==> src/rtl/bus_address_decoder.sv <==
// bus_address_decoder
//   Registered slave-select decoder for the UART peripheral bus. A master
//   request is latched in IDLE. The decoder then drives a held one-hot select
//   to the addressed slave and waits for that slave's acknowledge. Each
//   request ends in one completion pulse. Out-of-range addresses and slaves
//   that do not answer within TIMEOUT cycles produce a bus-error pulse.
//
// Ports
//   clk            system clock, rising edge
//   resetN         asynchronous active-low reset
//   enable         global enable; gates new requests only
//   reqIn          master request, sampled in IDLE
//   addressIn      slave index, sampled with reqIn
//   writeIn        direction (1 = write), sampled with reqIn
//   slaveAck       per-slave acknowledge; only the selected bit is looked at
//   decodedAddress registered one-hot select, held for the whole access
//   writeOut       registered direction, valid while decodedAddress != 0
//   ackOut         one-cycle completion pulse
//   errorOut       one-cycle bus-error pulse, coincident with ackOut
//   busy           high whenever the FSM is not in IDLE
module bus_address_decoder #(
  parameter int ADDR_WIDTH = 3,
  parameter int NUM_SLAVES = 8,
  parameter int TIMEOUT    = 16
) (
  input  logic                  clk,
  input  logic                  resetN,
  input  logic                  enable,
  input  logic                  reqIn,
  input  logic [ADDR_WIDTH-1:0] addressIn,
  input  logic                  writeIn,
  input  logic [NUM_SLAVES-1:0] slaveAck,
  output logic [NUM_SLAVES-1:0] decodedAddress,
  output logic                  writeOut,
  output logic                  ackOut,
  output logic                  errorOut,
  output logic                  busy
);

  // The counter keeps at least one bit so that TIMEOUT = 0 still elaborates.
  // With TIMEOUT = 0 the counter is never used.
  localparam int CNT_W = (TIMEOUT > 0) ? $clog2(TIMEOUT + 1) : 1;
  localparam logic [CNT_W-1:0] CNT_LAST = (TIMEOUT > 0) ? CNT_W'(TIMEOUT - 1) : '0;
  // ADDR_WIDTH <= 8 and NUM_SLAVES <= 256, so 9 bits hold both sides of the
  // range compare without truncation.
  localparam logic [8:0] NUM_SLAVES_W = 9'(NUM_SLAVES);

  typedef enum logic [1:0] {
    IDLE   = 2'd0,
    ACCESS = 2'd1,
    DONE   = 2'd2,
    ERROR  = 2'd3
  } state_t;

  state_t                state_q, state_d;
  logic [NUM_SLAVES-1:0] decoded_q, decoded_d;
  logic                  write_q, write_d;
  logic                  ack_q, ack_d;
  logic                  err_q, err_d;
  logic                  busy_q, busy_d;
  logic [CNT_W-1:0]      cnt_q, cnt_d;

  logic [NUM_SLAVES-1:0] addr_onehot;
  logic                  addr_in_range;
  logic                  sel_ack;

  // One comparator per select line. An out-of-range address sets no bit.
  for (genvar gi = 0; gi < NUM_SLAVES; gi++) begin : g_sel
    assign addr_onehot[gi] = (addressIn == ADDR_WIDTH'(gi));
  end

  assign addr_in_range = (9'(addressIn) < NUM_SLAVES_W);

  // The held select is one-hot, so masking picks out exactly the selected
  // slave's ack. Acks from other slaves drop out here.
  assign sel_ack = |(slaveAck & decoded_q);

  always_comb begin
    state_d   = state_q;
    decoded_d = decoded_q;
    write_d   = write_q;
    cnt_d     = cnt_q;
    ack_d     = 1'b0;
    err_d     = 1'b0;

    unique case (state_q)
      IDLE: begin
        decoded_d = '0;
        write_d   = 1'b0;
        if (enable && reqIn) begin
          if (addr_in_range) begin
            state_d   = ACCESS;
            decoded_d = addr_onehot;
            write_d   = writeIn;
            cnt_d     = '0;
          end else begin
            // Skip ACCESS entirely. The error pulse covers the ERROR cycle.
            state_d = ERROR;
            ack_d   = 1'b1;
            err_d   = 1'b1;
          end
        end
      end

      ACCESS: begin
        if (sel_ack) begin
          // The ack is tested first, so it beats a timeout on the same edge.
          state_d   = DONE;
          ack_d     = 1'b1;
          decoded_d = '0;
          write_d   = 1'b0;
        end else if ((TIMEOUT != 0) && (cnt_q == CNT_LAST)) begin
          state_d   = ERROR;
          ack_d     = 1'b1;
          err_d     = 1'b1;
          decoded_d = '0;
          write_d   = 1'b0;
        end else if (TIMEOUT != 0) begin
          // The counter never passes CNT_LAST, so it cannot wrap.
          cnt_d = cnt_q + CNT_W'(1);
        end
      end

      DONE, ERROR: begin
        state_d   = IDLE;
        decoded_d = '0;
        write_d   = 1'b0;
      end

      default: begin
        state_d   = IDLE;
        decoded_d = '0;
        write_d   = 1'b0;
      end
    endcase

    busy_d = (state_d != IDLE);
  end

  always_ff @(posedge clk or negedge resetN) begin
    if (!resetN) begin
      state_q   <= IDLE;
      decoded_q <= '0;
      write_q   <= 1'b0;
      ack_q     <= 1'b0;
      err_q     <= 1'b0;
      busy_q    <= 1'b0;
      cnt_q     <= '0;
    end else begin
      state_q   <= state_d;
      decoded_q <= decoded_d;
      write_q   <= write_d;
      ack_q     <= ack_d;
      err_q     <= err_d;
      busy_q    <= busy_d;
      cnt_q     <= cnt_d;
    end
  end

  assign decodedAddress = decoded_q;
  assign writeOut       = write_q;
  assign ackOut         = ack_q;
  assign errorOut       = err_q;
  assign busy           = busy_q;

endmodule

==> config.mk <==
export PLATFORM = asap7
export DESIGN_NAME = bus_address_decoder
export DESIGN_NICKNAME = d
export VERILOG_FILES = /design/src/rtl/bus_address_decoder.sv
export SDC_FILE = /design/constraint.sdc
export NUM_CORES = 1
export LEC_CHECK = 0
export BUFFER_PORTS_ARGS = -buffer_cell BUFx4_ASAP7_75t_R
export CORE_MARGIN = 0.75
export CORE_UTILIZATION = 45
export CORNER = WC
export CTS_BUF_LIST = BUFx4_ASAP7_75t_R BUFx8_ASAP7_75t_R BUFx16f_ASAP7_75t_R
export DETAILED_ROUTE_END_ITERATION = 7
export PLACE_DENSITY = 0.69
export REMOVE_ABC_BUFFERS = 1
export SETUP_SLACK_MARGIN = 20.0
export SLEW_MARGIN = 0
export SYNTH_ARGS = -nofsm -noshare
export SYNTH_HDL_FRONTEND = slang
export SYNTH_SLANG_ARGS = --single-unit
==> constraint.sdc <==
# times in ps, capacitances in fF
create_clock -name clk -period 480 [get_ports clk]
set_input_delay 96 -clock clk [delete_from_list [all_inputs] [get_ports clk]]
set_output_delay 96 -clock clk [all_outputs]
set_load 0.5 [all_outputs]
* Word-level counts from Yosys, hierarchy flattened *
Index checks and enable logic that the tools add are counted.
Widths: inputs -> output; s select.

operators by class
  add/sub/neg operators = 1
  equal/unequal tests = 15
  muxes and demuxes = 21
  bitwise logic cells = 1
  reduce and logical (&&, ||, !) cells = 8

operators with widths
  operator             number
  $mux 8               3
  $pmux 8 s3           1
  $mux 5               3
  $eq 3x3->1 const B   4
  $pmux 5 s2           1
  $and 8x8->8          1
  $mux 1               8
  $reduce_or 8->1      1
  $eq 3x2->1 const B   2
  $mux 2               3
  $ne 2x2->1 const B   3
  $pmux 2 s3           1
  $add 5x1->5 const B  1
  $eq 5x4->1 const B   1
  $eq 2x2->1 const B   2
  $reduce_and 4->1     1
  $reduce_bool 2->1    2
  $eq 3x1->1 const B   1
  $logic_not 3->1      1
  $ne 3x3->1 const B   1
  $pmux 1 s3           1
  $eq 2x1->1 const B   1
  $logic_not 2->1      1
  $reduce_or 2->1      1
  $logic_and 1x1->1    1

word-level totals
  bits in registers = 19
  bits of input ports = 16
  output and inout bits = 12
  logic and storage cells = 53

* Longest topological paths before layout *
Gate-level depths: netlist of run 1.

  depth in word-level cells = 5
  mapped depth = 7

* Worst setup path before layout of run 1 *
OpenSTA, ideal clock, no wires.

  kind = register -> register
  from = reg cnt_q[1]
  to = reg decoded_q[6] (netlist: decodedAddress[6])
  data arrival time = 398.0 ps
  data required time = 468.8 ps
  slack = 70.8 ps
  stages on the path, launching flop included = 8
  path buffers = 2
  period minus slack after synthesis = 409.2 ps
  cells stage by stage = DFFASRHQNx1 -> OR3x1 -> OR3x1 -> AO21x1 -> BUFx6f -> AND3x2 -> AO32x1 -> BUFx2

on the way
  longest elaborated chain between the ends = 2

ends and longest elaborated chain
  what                      line  RTL
  start: declaration        61    logic [CNT_W-1:0] cnt_q, cnt_d;
  start signal: assignment  156   cnt_q <= cnt_d;
  $eq 5x4->1                112   end else if ((TIMEOUT != 0) && (cnt_q == CNT_LAST)) begin
  $ne 3x3->1 (no line)      n/a
  end signal: assignment    151   decoded_q <= decoded_d;
  end: declaration          56    logic [NUM_SLAVES-1:0] decoded_q, decoded_d;

Every way passes these cells.
A chain may end at the register's enable or synchronous reset.

==> run metrics, run 1 <==
First DRT Iteration DRCs=17; vias per cell=approximately 5.9; cts repair resizes=0; GRT Max-Usage Layer=M2; total number of nets in the final design=154; number of clock sinks=18; internal power=0.07597 mW; peak per-stage delay on the critical path=approximately 120 ps; Post-Syn Area per Cell=0.1412 µm²; total track usage=0.06993; slack of the worst reg-to-reg path=54 ps; CP Class=reg -> reg; final hold slack=about 29 ps; worst rel slew slack=0.5490; ordered list of cells on the worst path=AND4x1 > AO21x1 > AND3x2 > AO32x1; setup bufs post-CTS=0; remaining antenna violation count after routing=0; Worst Max-Slew Pin Slew=between 100 and 150 ps; number of global-route vias before repair=1001; Tmin final=426.4 ps; clock latency reported for the late side of the worst-skew pair=73 ps; instance count after placement with tap cells included=173; ratio of final minimum period to clock period=0.8883; Avg WL per Cell=1.486 µm; Yosys reg bits=18; Critical Path Sink Type=flop; total global routing overflow=0; data arrival time at the worst-slack endpoint=around 470 ps; number of levels in the clock H-tree=1; M4 Resource Use GR=0.01513; summed area of non-filler cells in the final layout=18.25 µm²; area of the core=around 30 µm²; fraction of final layout cells sized beyond drive strength 1=0.2701; critical path's slowest cell=DFFASRHQNx1; part of the total power dissipated in the clock network=0.204; Switching Share=0.3781; type of origin of the critical path=flop; sum of negative setup slack=0 ps; clock-pin transition on the worst setup and hold timing paths=31 ps; portion of total power attributed to combinational logic=0.447; pre-CTS setup slack=53.76 ps; Required @ worst endpoint=around 520 ps; DRT Pass-1 Iters=2; M3 track utilization from global routing=0.1365; setup violation total in the final timing report=0; M3 wire length=around 130 µm; Post-Route WL=263 µm; PwrDens=6709 nW/µm²; status=completed; via total after detailed routing=a little over 1000; count of hold-fix buffers inserted at cts=0; Overall Power=0.1225 mW; floorplan die height=7.045 µm; GR M2 Demand/Resource=0.1510; GP Congestion=0.4666; clock tree from TritonCTS=done; pin count of the biggest net entering global routing=19; slack of the critical path=between 50 and 60 ps; number of port buffers=27; width of the die=7.045 µm; worst min path class=in -> async; half-perimeter wire length after placement=209 µm; share of synthesized area occupied by flip-flops and latches=0.4932; Leakage Power=190.8 nW; Die ar.=49.63 µm²; Ports=28; largest fanout on the critical path=8; placed inst area=about 18 µm²; setup repair after global routing missed its margin=no; Area Overhead vs Synth=31.93%; highest ir drop seen on vdd=0.003767 V; ANT cells=0; register share of total power=0.349; pins over their slew limit=0; starting density of the core=0.4652; cts bufs inserted=3; max-cap check violation count=0; Core Util, Final=0.6137; Warnings, synthesis=1; first-pass GRT wire length=436 µm; largest buffer count on any clock path=2; number of standard cells after synthesis=98; hold violation total from the final report=0; number of core rows=20; cell at the root of the clock tree=BUFx4; Syn Std Cell Area=~14 µm²; setup clock skew after layout=roughly 3.3 ps; count of placed standard cells in the final layout, fillers left out=177; Switch Pwr=0.04631 mW; M2 wire length=89 µm; drt drc=0; routed length on M4=about 27 µm; max frequency=2.345 GHz; synth unique cells=20
[registers in the layout (all words and copies together), names as in the netlist]
signal	flops
busy	1
writeOut	1
state_q	1
ackOut	1
decodedAddress	8
errorOut	1
cnt_q	5
[area by class of cell]
cell class,count,area [µm²]
clock buffer,4,0.4811
inverter,20,0.8748
timing repair buffer,29,2.901
multi-input combinational,48,5.220
tie,18,0.7873
fill,166,11.49
tap,40,1.166
sequential,18,6.823
[cells in the mapped netlist, drive strengths merged]
library cell	number	area, µm²
INV	20	0.8748
DFFASRHQN	18	6.823
BUF	11	0.8748
AO32	9	1.050
AND4	7	0.7144
AND3	5	0.4520
OR3	5	0.4374
AO21	4	0.3499
AOI22	4	0.5832
NOR2	4	0.3499
AOI211	3	0.5249
AND2	2	0.1750
AOI21	1	0.1166
NAND2	1	0.08748
NOR3	1	0.1604
OA21	1	0.1021
OAI21	1	0.1166
TIEHI	1	0.04374
[placed cells by master (no fill, tap or decap), drive strengths merged]
cell type / Yosys / final
BUF: 11 / 33
INV: 20 / 20
DFFASRHQN: 18 / 18
TIEHI: 1 / 18
AO32: 9 / 9
AND4: 7 / 7
OR3: 5 / 5
AND3: 5 / 5
AOI22: 4 / 4
AO21: 4 / 4
NOR2: 4 / 4
AOI211: 3 / 3
AND2: 2 / 2
NAND2: 1 / 1
AOI21: 1 / 1
NOR3: 1 / 1
OAI21: 1 / 1
OA21: 1 / 1
[per-layer routing]
metal,share of wire,vias to the layer above
M3,0.49,70
M1,-,394
M4,0.10,20
M7,0,-
M5,0.061,0
M2,0.34,555
M6,0,0
[power groups by stage]
stage          registers, mW  clock network (mW)  logic [mW]
2_1_floorplan         0.0437                   0      0.0392
3_3_place_gp          0.0432                   0      0.0536
3_5_place_dp          0.0437                   0      0.0542
4_1_cts               0.0429              0.0251      0.0546
5_1_grt               0.0437              0.0260      0.0576
6_report              0.0428              0.0250      0.0547
[cell families after synthesis]
logic type,share of synthesized area
other,0.003161
AOI/OAI and AO/OA,0.2055
buffers and inverters,0.1264
DFF,0.4932
and+or+nand+nor,0.1718
[worst paths after layout]
| check | from | to | cells past startpoint |
|---|---|---|---|
| max | ackOut | decodedAddress[5] | 4 |
| min in group clk | writeIn | writeOut | 2 |
| max reg2reg | ackOut | decodedAddress[5] | 4 |
| max in group asynchronous | resetN | busy | 1 |
| min | resetN | decodedAddress[5] | 1 |
| min reg2reg | cnt_q[4] | cnt_q[4] | 1 |
[critical path, delay by kind of cell (launching register included)]
kind,cells,cell delay [ps]
simple gates,2,152
compound gates,2,123
flops,1,122
No activity file was read; power rests on OpenSTA's default activity.
==> run 2, diff against run 1 <==
--- a/config.mk
+++ b/config.mk
@@ -5,7 +5,7 @@
 export SDC_FILE = /design/constraint.sdc
 export NUM_CORES = 1
 export LEC_CHECK = 0
-export BUFFER_PORTS_ARGS = -buffer_cell BUFx4_ASAP7_75t_R
+export BUFFER_PORTS_ARGS = -buffer_cell BUFx3_ASAP7_75t_R
 export CORE_MARGIN = 0.75
 export CORE_UTILIZATION = 45
 export CORNER = WC
==> constraint.sdc (replaced) <==
# times in ps, capacitances in fF
create_clock -name clk -period 480 [get_ports clk]
set_input_delay 24 -clock clk [delete_from_list [all_inputs] [get_ports clk]]
set_output_delay 24 -clock clk [all_outputs]
set_load 0.5 [all_outputs]
==> run 2 against run 1 <==
Net effect: total power shrank 6.4%; critical path type unchanged; largest power group unchanged; non-clock buffer count increased by 4; routed wire length down 5.7%; largest cell class unchanged.
==> run metrics, run 2 (synthesis gave the netlist of run 1 again) <==
Avg WL per Cell=1.378 µm (-7.3%); largest fanout on the critical path=8 (unchanged); via total after detailed routing=1001 (-3.7%); starting density of the core=0.4652 (unchanged); fraction of final layout cells sized beyond drive strength 1=0.2857 (+0.01564); number of flip-flops in the largest register=8 (unchanged); count of hold-fix buffers inserted at cts=4 (+4); status=completed; portion of total power attributed to combinational logic=0.466 (+0.019); First DRT Iteration DRCs=29 (+12); number of port buffers=27 (unchanged); slack of the critical path=62.64 ps (+9.013 ps); clock tree from TritonCTS=done; data arrival time at the worst-slack endpoint=461 ps (-11 ps); Required @ worst endpoint=523 ps (-2 ps); internal power=0.06978 mW (-8.1%); Critical Path Sink Type=flop; terminus of the critical flop-to-flop path=decodedAddress[1]; Die ar.=49.63 µm² (unchanged); Tmin final=417.4 ps (-9.013 ps); slack of the worst reg-to-reg path=63 ps (+9 ps); most used cells in the layout excluding fill and tap cells=27 x BUFx3, 20 x INVx1, 18 x DFFASRHQNx1, 18 x TIEHIx1, 9 x AO32x1; Overall Power=0.1146 mW (-6.4%); worst rel slew slack=0.6356 (+0.08658); worst min path class=in -> reg; cts repair resizes=0 (unchanged); total number of nets in the final design=158 (+2.6%); pre-CTS setup slack=63.96 ps (+10.20 ps); GP Congestion=0.4891 (+4.8%); sum of negative setup slack=0 ps (unchanged); vias per cell=5.561 (-5.3%); placed inst area=17.38 µm² (-2.2%); most frequent standard cell in the layout excluding fill and tap cells=BUFx3; Area Overhead vs Synth=29.93%; area of the core=29.74 µm² (unchanged); Leakage Power=179.0 nW (-6.2%); cell at the root of the clock tree=BUFx4; register share of total power=0.373 (+0.024); setup repair after global routing missed its margin=no; floorplan die height=7.045 µm (unchanged); Worst Max-Slew Pin Slew=116.6 ps (-27.71 ps); end of the critical path=decodedAddress[1]; summed area of non-filler cells in the final layout=17.98 µm² (-1.5%); setup bufs post-CTS=0 (unchanged); type of origin of the critical path=flop; first-pass GRT wire length=434 µm (-0.46%); Core Util, Final=0.6044 (-0.009313); half-perimeter wire length after placement=195.5 µm (-6.5%); Switch Pwr=0.04465 mW (-3.6%); drt drc=0 (unchanged); Ports=28 (unchanged); max-cap check violation count=0 (unchanged); total global routing overflow=0 (unchanged); max frequency=2.396 GHz (+2.2%); clock latency reported for the late side of the worst-skew pair=71 ps (-2 ps); setup clock skew after layout=3.369 ps (+0.05049 ps); startpoint of the worst setup timing path=ackOut; number of clock sinks=18 (unchanged); number of global-route vias before repair=988 (-1.3%); highest ir drop seen on vdd=0.004845 V (+29%); Switching Share=0.3896 (+0.01142); remaining antenna violation count after routing=0 (unchanged); DRT Pass-1 Iters=3 (+1); cts bufs inserted=3 (unchanged); setup violation total in the final timing report=0 (unchanged); largest buffer count on any clock path=2 (unchanged); hold violation total from the final report=0 (unchanged); ANT cells=0 (unchanged); Post-Route WL=248 µm (-5.7%); clock-pin transition on the worst setup and hold timing paths=29 ps (-2 ps); width of the die=7.045 µm (unchanged); pin count of the biggest net entering global routing=19 (unchanged); ratio of final minimum period to clock period=0.8695 (-0.01878); total track usage=0.06759 (-0.002335); number of core rows=20 (unchanged); worst r2r src=ackOut; CP Class=reg -> reg; PwrDens=6375 nW/µm² (-5.0%); number of levels in the clock H-tree=1 (unchanged); pins over their slew limit=0 (unchanged); part of the total power dissipated in the clock network=0.160 (-0.044); R2R depth=4 (unchanged)
[run 2: worst max-delay path, cell delays in order, from the launching register on]
cell and delay [ps]:
DFFASRHQNx1 120, AND4x1 79, AO21x1 72, AND3x2 70, AO32x1 47
[run 2: how the worst min path moves through the flow]
| stage | start | depth (start not counted) | end |
|---|---|---|---|
| 6_report | writeIn | 3 | writeOut |
| 5_1_grt | writeIn | 3 | writeOut |
| 4_1_cts | writeIn | 3 | writeOut |
| 3_3_place_gp | resetN | 1 | decodedAddress[6] |
| 3_5_place_dp | resetN | 1 | decodedAddress[6] |
| 2_1_floorplan | resetN | 0 | ackOut |
[run 2: power by group through the flow]
| stage | Clock, mW | Combinational (mW) | Sequential, mW |
|---|---|---|---|
| after floorplan | 0 | 0.0392 | 0.0437 |
| after global placement | 0 | 0.0526 | 0.0432 |
| after detailed placement | 0 | 0.0528 | 0.0435 |
| after CTS | 0.0188 | 0.0536 | 0.0429 |
| after global routing | 0.0200 | 0.0569 | 0.0437 |
| final | 0.0184 | 0.0534 | 0.0428 |
[run 2: area by class of cell]
cell class / instances / area (µm²)
Tap cell: 40 / 1.166
Sequential cell: 18 / 6.823
Tie cell: 18 / 0.7873
Inverter: 20 / 0.8748
Timing Repair Buffer: 33 / 2.799
Clock buffer: 3 / 0.3062
Fill cell: 167 / 11.77
Multi-Input combinational cell: 48 / 5.220
[run 2: layer usage]
metal | routed length [µm] | GRT usage | up-vias
M1 | - | - | 401
M3 | 119 | 0.1281 | 65
M6 | 0 | 0 | 0
M5 | 16 | 0.03913 | 0
M2 | 91 | 0.1514 | 516
M4 | 21 | 0.01597 | 19
M7 | 0 | 0 | -
[run 2: stage by stage]
step	hold WS (ps)	std cells
finish	4.043	180
global route	2.357	180
CTS	2.542	180
detailed placement	36.55	173
global placement	35.41	173
floorplan	-4.248	104
==> run 3, diff against run 2 <==
--- a/config.mk
+++ b/config.mk
@@ -5,13 +5,15 @@
 export SDC_FILE = /design/constraint.sdc
 export NUM_CORES = 1
 export LEC_CHECK = 0
+export ABC_AREA = 1
 export BUFFER_PORTS_ARGS = -buffer_cell BUFx3_ASAP7_75t_R
 export CORE_MARGIN = 0.75
 export CORE_UTILIZATION = 45
 export CORNER = WC
 export CTS_BUF_LIST = BUFx4_ASAP7_75t_R BUFx8_ASAP7_75t_R BUFx16f_ASAP7_75t_R
 export DETAILED_ROUTE_END_ITERATION = 7
-export PLACE_DENSITY = 0.69
+export PLACE_DENSITY = 0.68
+export RECOVER_POWER = 50
 export REMOVE_ABC_BUFFERS = 1
 export SETUP_SLACK_MARGIN = 20.0
 export SLEW_MARGIN = 0
==> run 3 against run 2 <==
Net effect: cell area is 24% higher; largest power group unchanged; highest routed layer unchanged; largest cell class is now multi-input gates; sequential share of layout area is 7.3 points lower; sequential power is 4% lower; fmax is 11% higher; register-to-register slack better by 41 ps.
==> run metrics, run 3 <==
sum of negative setup slack=0 ps (unchanged); drt drc=0 (unchanged); total track usage=0.07226 (+0.004663); first-pass GRT wire length=536 µm (+24%); most used cells in the layout excluding fill and tap cells=28 x INVx1, 20 x BUFx3, 18 x DFFASRHQNx1, 18 x TIEHIx1, 16 x OAI21x1; Hold EP=state_q[0]; highest ir drop seen on vdd=0.002122 V (-56%); Warnings, synthesis=1 (unchanged); share of synthesized area occupied by flip-flops and latches=0.4010 (-0.09212); Leakage Power=236.7 nW (+32%); via total after detailed routing=1198 (+20%); setup bufs post-CTS=0 (unchanged); leading cell type by number of instances after synthesis=INVx1; total number of nets in the final design=195 (+23%); number of global-route vias before repair=1222 (+24%); PwrDens=6066 nW/µm² (-4.9%); Ports=28 (unchanged); setup repair after global routing missed its margin=no; number of port buffers=27 (unchanged); data arrival time at the worst-slack endpoint=425 ps (-36 ps); Post-Route WL=292 µm (+18%); largest buffer count on any clock path=2 (unchanged); half-perimeter wire length after placement=249 µm (+27%); Area Overhead vs Synth=30.76%; Overall Power=0.1350 mW (+18%); slack of the worst reg-to-reg path=104 ps (+41 ps); largest fanout on the critical path=4 (-4); worst min path class=in -> reg; Syn Std Cell Area=17.02 µm² (+23%); fraction of final layout cells sized beyond drive strength 1=0.3202 (+0.03451); number of standard cells after synthesis=123 (+26%); worst rel slew slack=0.6222 (-0.01340); most frequent standard cell in the layout excluding fill and tap cells=INVx1; number of flip-flops in the largest register=8 (unchanged); Yosys reg bits=18 (unchanged); setup clock skew after layout=3.712 ps (+0.3422 ps); most used flip-flop cell after synthesis=DFFASRHQNx1; pre-CTS setup slack=104.9 ps (+40.94 ps); remaining antenna violation count after routing=0 (unchanged); terminus of the critical flop-to-flop path=cnt_q[1]; R2R depth=6 (+2); depth of the worst hold-timing path=3 (unchanged); fraction of post-synthesis cell area in the top cell type by area=0.4010 (-0.09212); status=completed; starting density of the core=0.4694 (+0.004246); critical path's slowest cell=DFFASRHQNx1; Post-synth ARST share=1.000 (unchanged); most frequent cells after synthesis=28 x INVx1, 18 x DFFASRHQNx1, 16 x OAI21x1; GP Congestion=0.4848 (-0.88%); pin count of the biggest net entering global routing=19 (unchanged); ANT cells=0 (unchanged); cell at the root of the clock tree=BUFx4; area of the core=36.25 µm² (+22%); slack of the critical path=103.9 ps (+41.24 ps); Avg WL per Cell=1.315 µm (-4.5%); number of levels in the clock H-tree=1 (unchanged); hold path startpoint=enable; number of clock sinks=18 (unchanged); M4 Resource Use GR=0.02369 (+0.007723); clock-pin transition on the worst setup and hold timing paths=31 ps (+2 ps); max frequency=2.659 GHz (+11%); Worst Max-Slew Pin Slew=120.9 ps (+4.287 ps); Critical Path Sink Type=flop; floorplan die height=7.649 µm (+8.6%); clock tree from TritonCTS=done; top cells by area in the synthesized netlist=DFFASRHQNx1 40%, OAI21x1 11%, INVx1 7.2%; First DRT Iteration DRCs=19 (-34%); GRT Max-Usage Layer=M2; type of origin of the critical path=flop; width of the die=7.649 µm (+8.6%); Die ar.=58.51 µm² (+18%); synth unique cells=23 (+15%); max-cap check violation count=0 (unchanged); Tmin final=376.1 ps (-41.24 ps); M3 track utilization from global routing=0.1405 (+0.01247); GR M2 Demand/Resource=0.1682 (+0.01681); clock latency reported for the late side of the worst-skew pair=73 ps (+2 ps); ordered list of cells on the worst path=NOR2x2 > NAND3x2 > INVx1 > OAI21x1 > NAND3x1 > NAND2x2; CP Class=reg -> reg; number of core rows=22 (+10%); Required @ worst endpoint=528 ps (+5 ps); setup violation total in the final timing report=0 (unchanged); Post-Syn Area per Cell=0.1383 µm² (-2.0%); cell type contributing the most total cell area after synthesis=DFFASRHQNx1; worst r2r src=cnt_q[0]; vias per cell=5.396 (-3.0%); peak per-stage delay on the critical path=121 ps (+2 ps); pins over their slew limit=0 (unchanged); cts bufs inserted=3 (unchanged); total global routing overflow=0 (unchanged); DRT Pass-1 Iters=2 (-1); ratio of final minimum period to clock period=0.7836 (-0.08591); hold violation total from the final report=0 (unchanged)
## run 3: through the flow
stage	instances	instance area, µm²	hold WS, ps	utilization
global placement	211	21.36	36.64	0.5893
detailed placement	211	21.36	36.09	0.5893
global route	222	22.25	4.747	0.6138
floorplan	139	17.64	-4.248	-
finish	222	22.25	6.340	0.6138
CTS	222	22.35	5.194	0.6167
## run 3: kinds of logic (layout without fill, tap and decap cells)
| logic type | count (synthesis) | in the layout | synth area share |
|---|---|---|---|
| DFF | 18 | 18 | 0.4010 |
| other | 1 | 18 | 0.002571 |
| and+or+nand+nor | 43 | 43 | 0.3016 |
| AOI/OAI and AO/OA | 29 | 29 | 0.2048 |
| buffers and inverters | 32 | 70 | 0.08997 |
## run 3: metal layers
metal,routed length [µm],up-vias
M2,113,631
M1,-,491
M4,24,20
M5,12,0
M6,0,0
M7,0,-
M3,141,56
## run 3: final cells by class
| cell class | instances | area (µm²) |
|---|---|---|
| Fill cell | 217 | 14.00 |
| Tie cell | 18 | 0.7873 |
| Multi-Input combinational cell | 72 | 8.617 |
| Tap cell | 44 | 1.283 |
| Timing Repair Buffer | 35 | 2.843 |
| Clock buffer | 4 | 0.4811 |
| Sequential cell | 18 | 6.823 |
| Inverter | 31 | 1.414 |
## run 3: worst max-delay path, delay by kind of cell, from the launching register on
family                 cells  cell delay [ps]
and+or+nand+nor            4              144
DFF                        1              121
AOI/OAI and AO/OA          1               53
buffers and inverters      1               32
## run 3: where the power goes
part / internal, mW / switching (mW)
logic: 0.0254 / 0.0432
clock network: 0.0143 / 0.0106
registers: 0.0343 / 0.00690
## run 3: worst max-delay path by stage
stage | start | end | slack [ps] | depth (start not counted)
6_report | cnt_q[0] | cnt_q[1] | 104 | 6
5_1_grt | ackOut | cnt_q[4] | 90 | 6
4_1_cts | ackOut | cnt_q[4] | 105 | 6
3_5_place_dp | cnt_q[0] | cnt_q[1] | 105 | 6
3_3_place_gp | cnt_q[0] | cnt_q[1] | 110 | 6
2_1_floorplan | ackOut | cnt_q[1] | 111 | 6
## run 3: timing repair
| action | 4_1_cts | 5_1_grt |
|---|---|---|
| resized for setup | 0 | 0 |
| hold endpoints to repair | 25 | 0 |
| hold buffers | 7 | 0 |
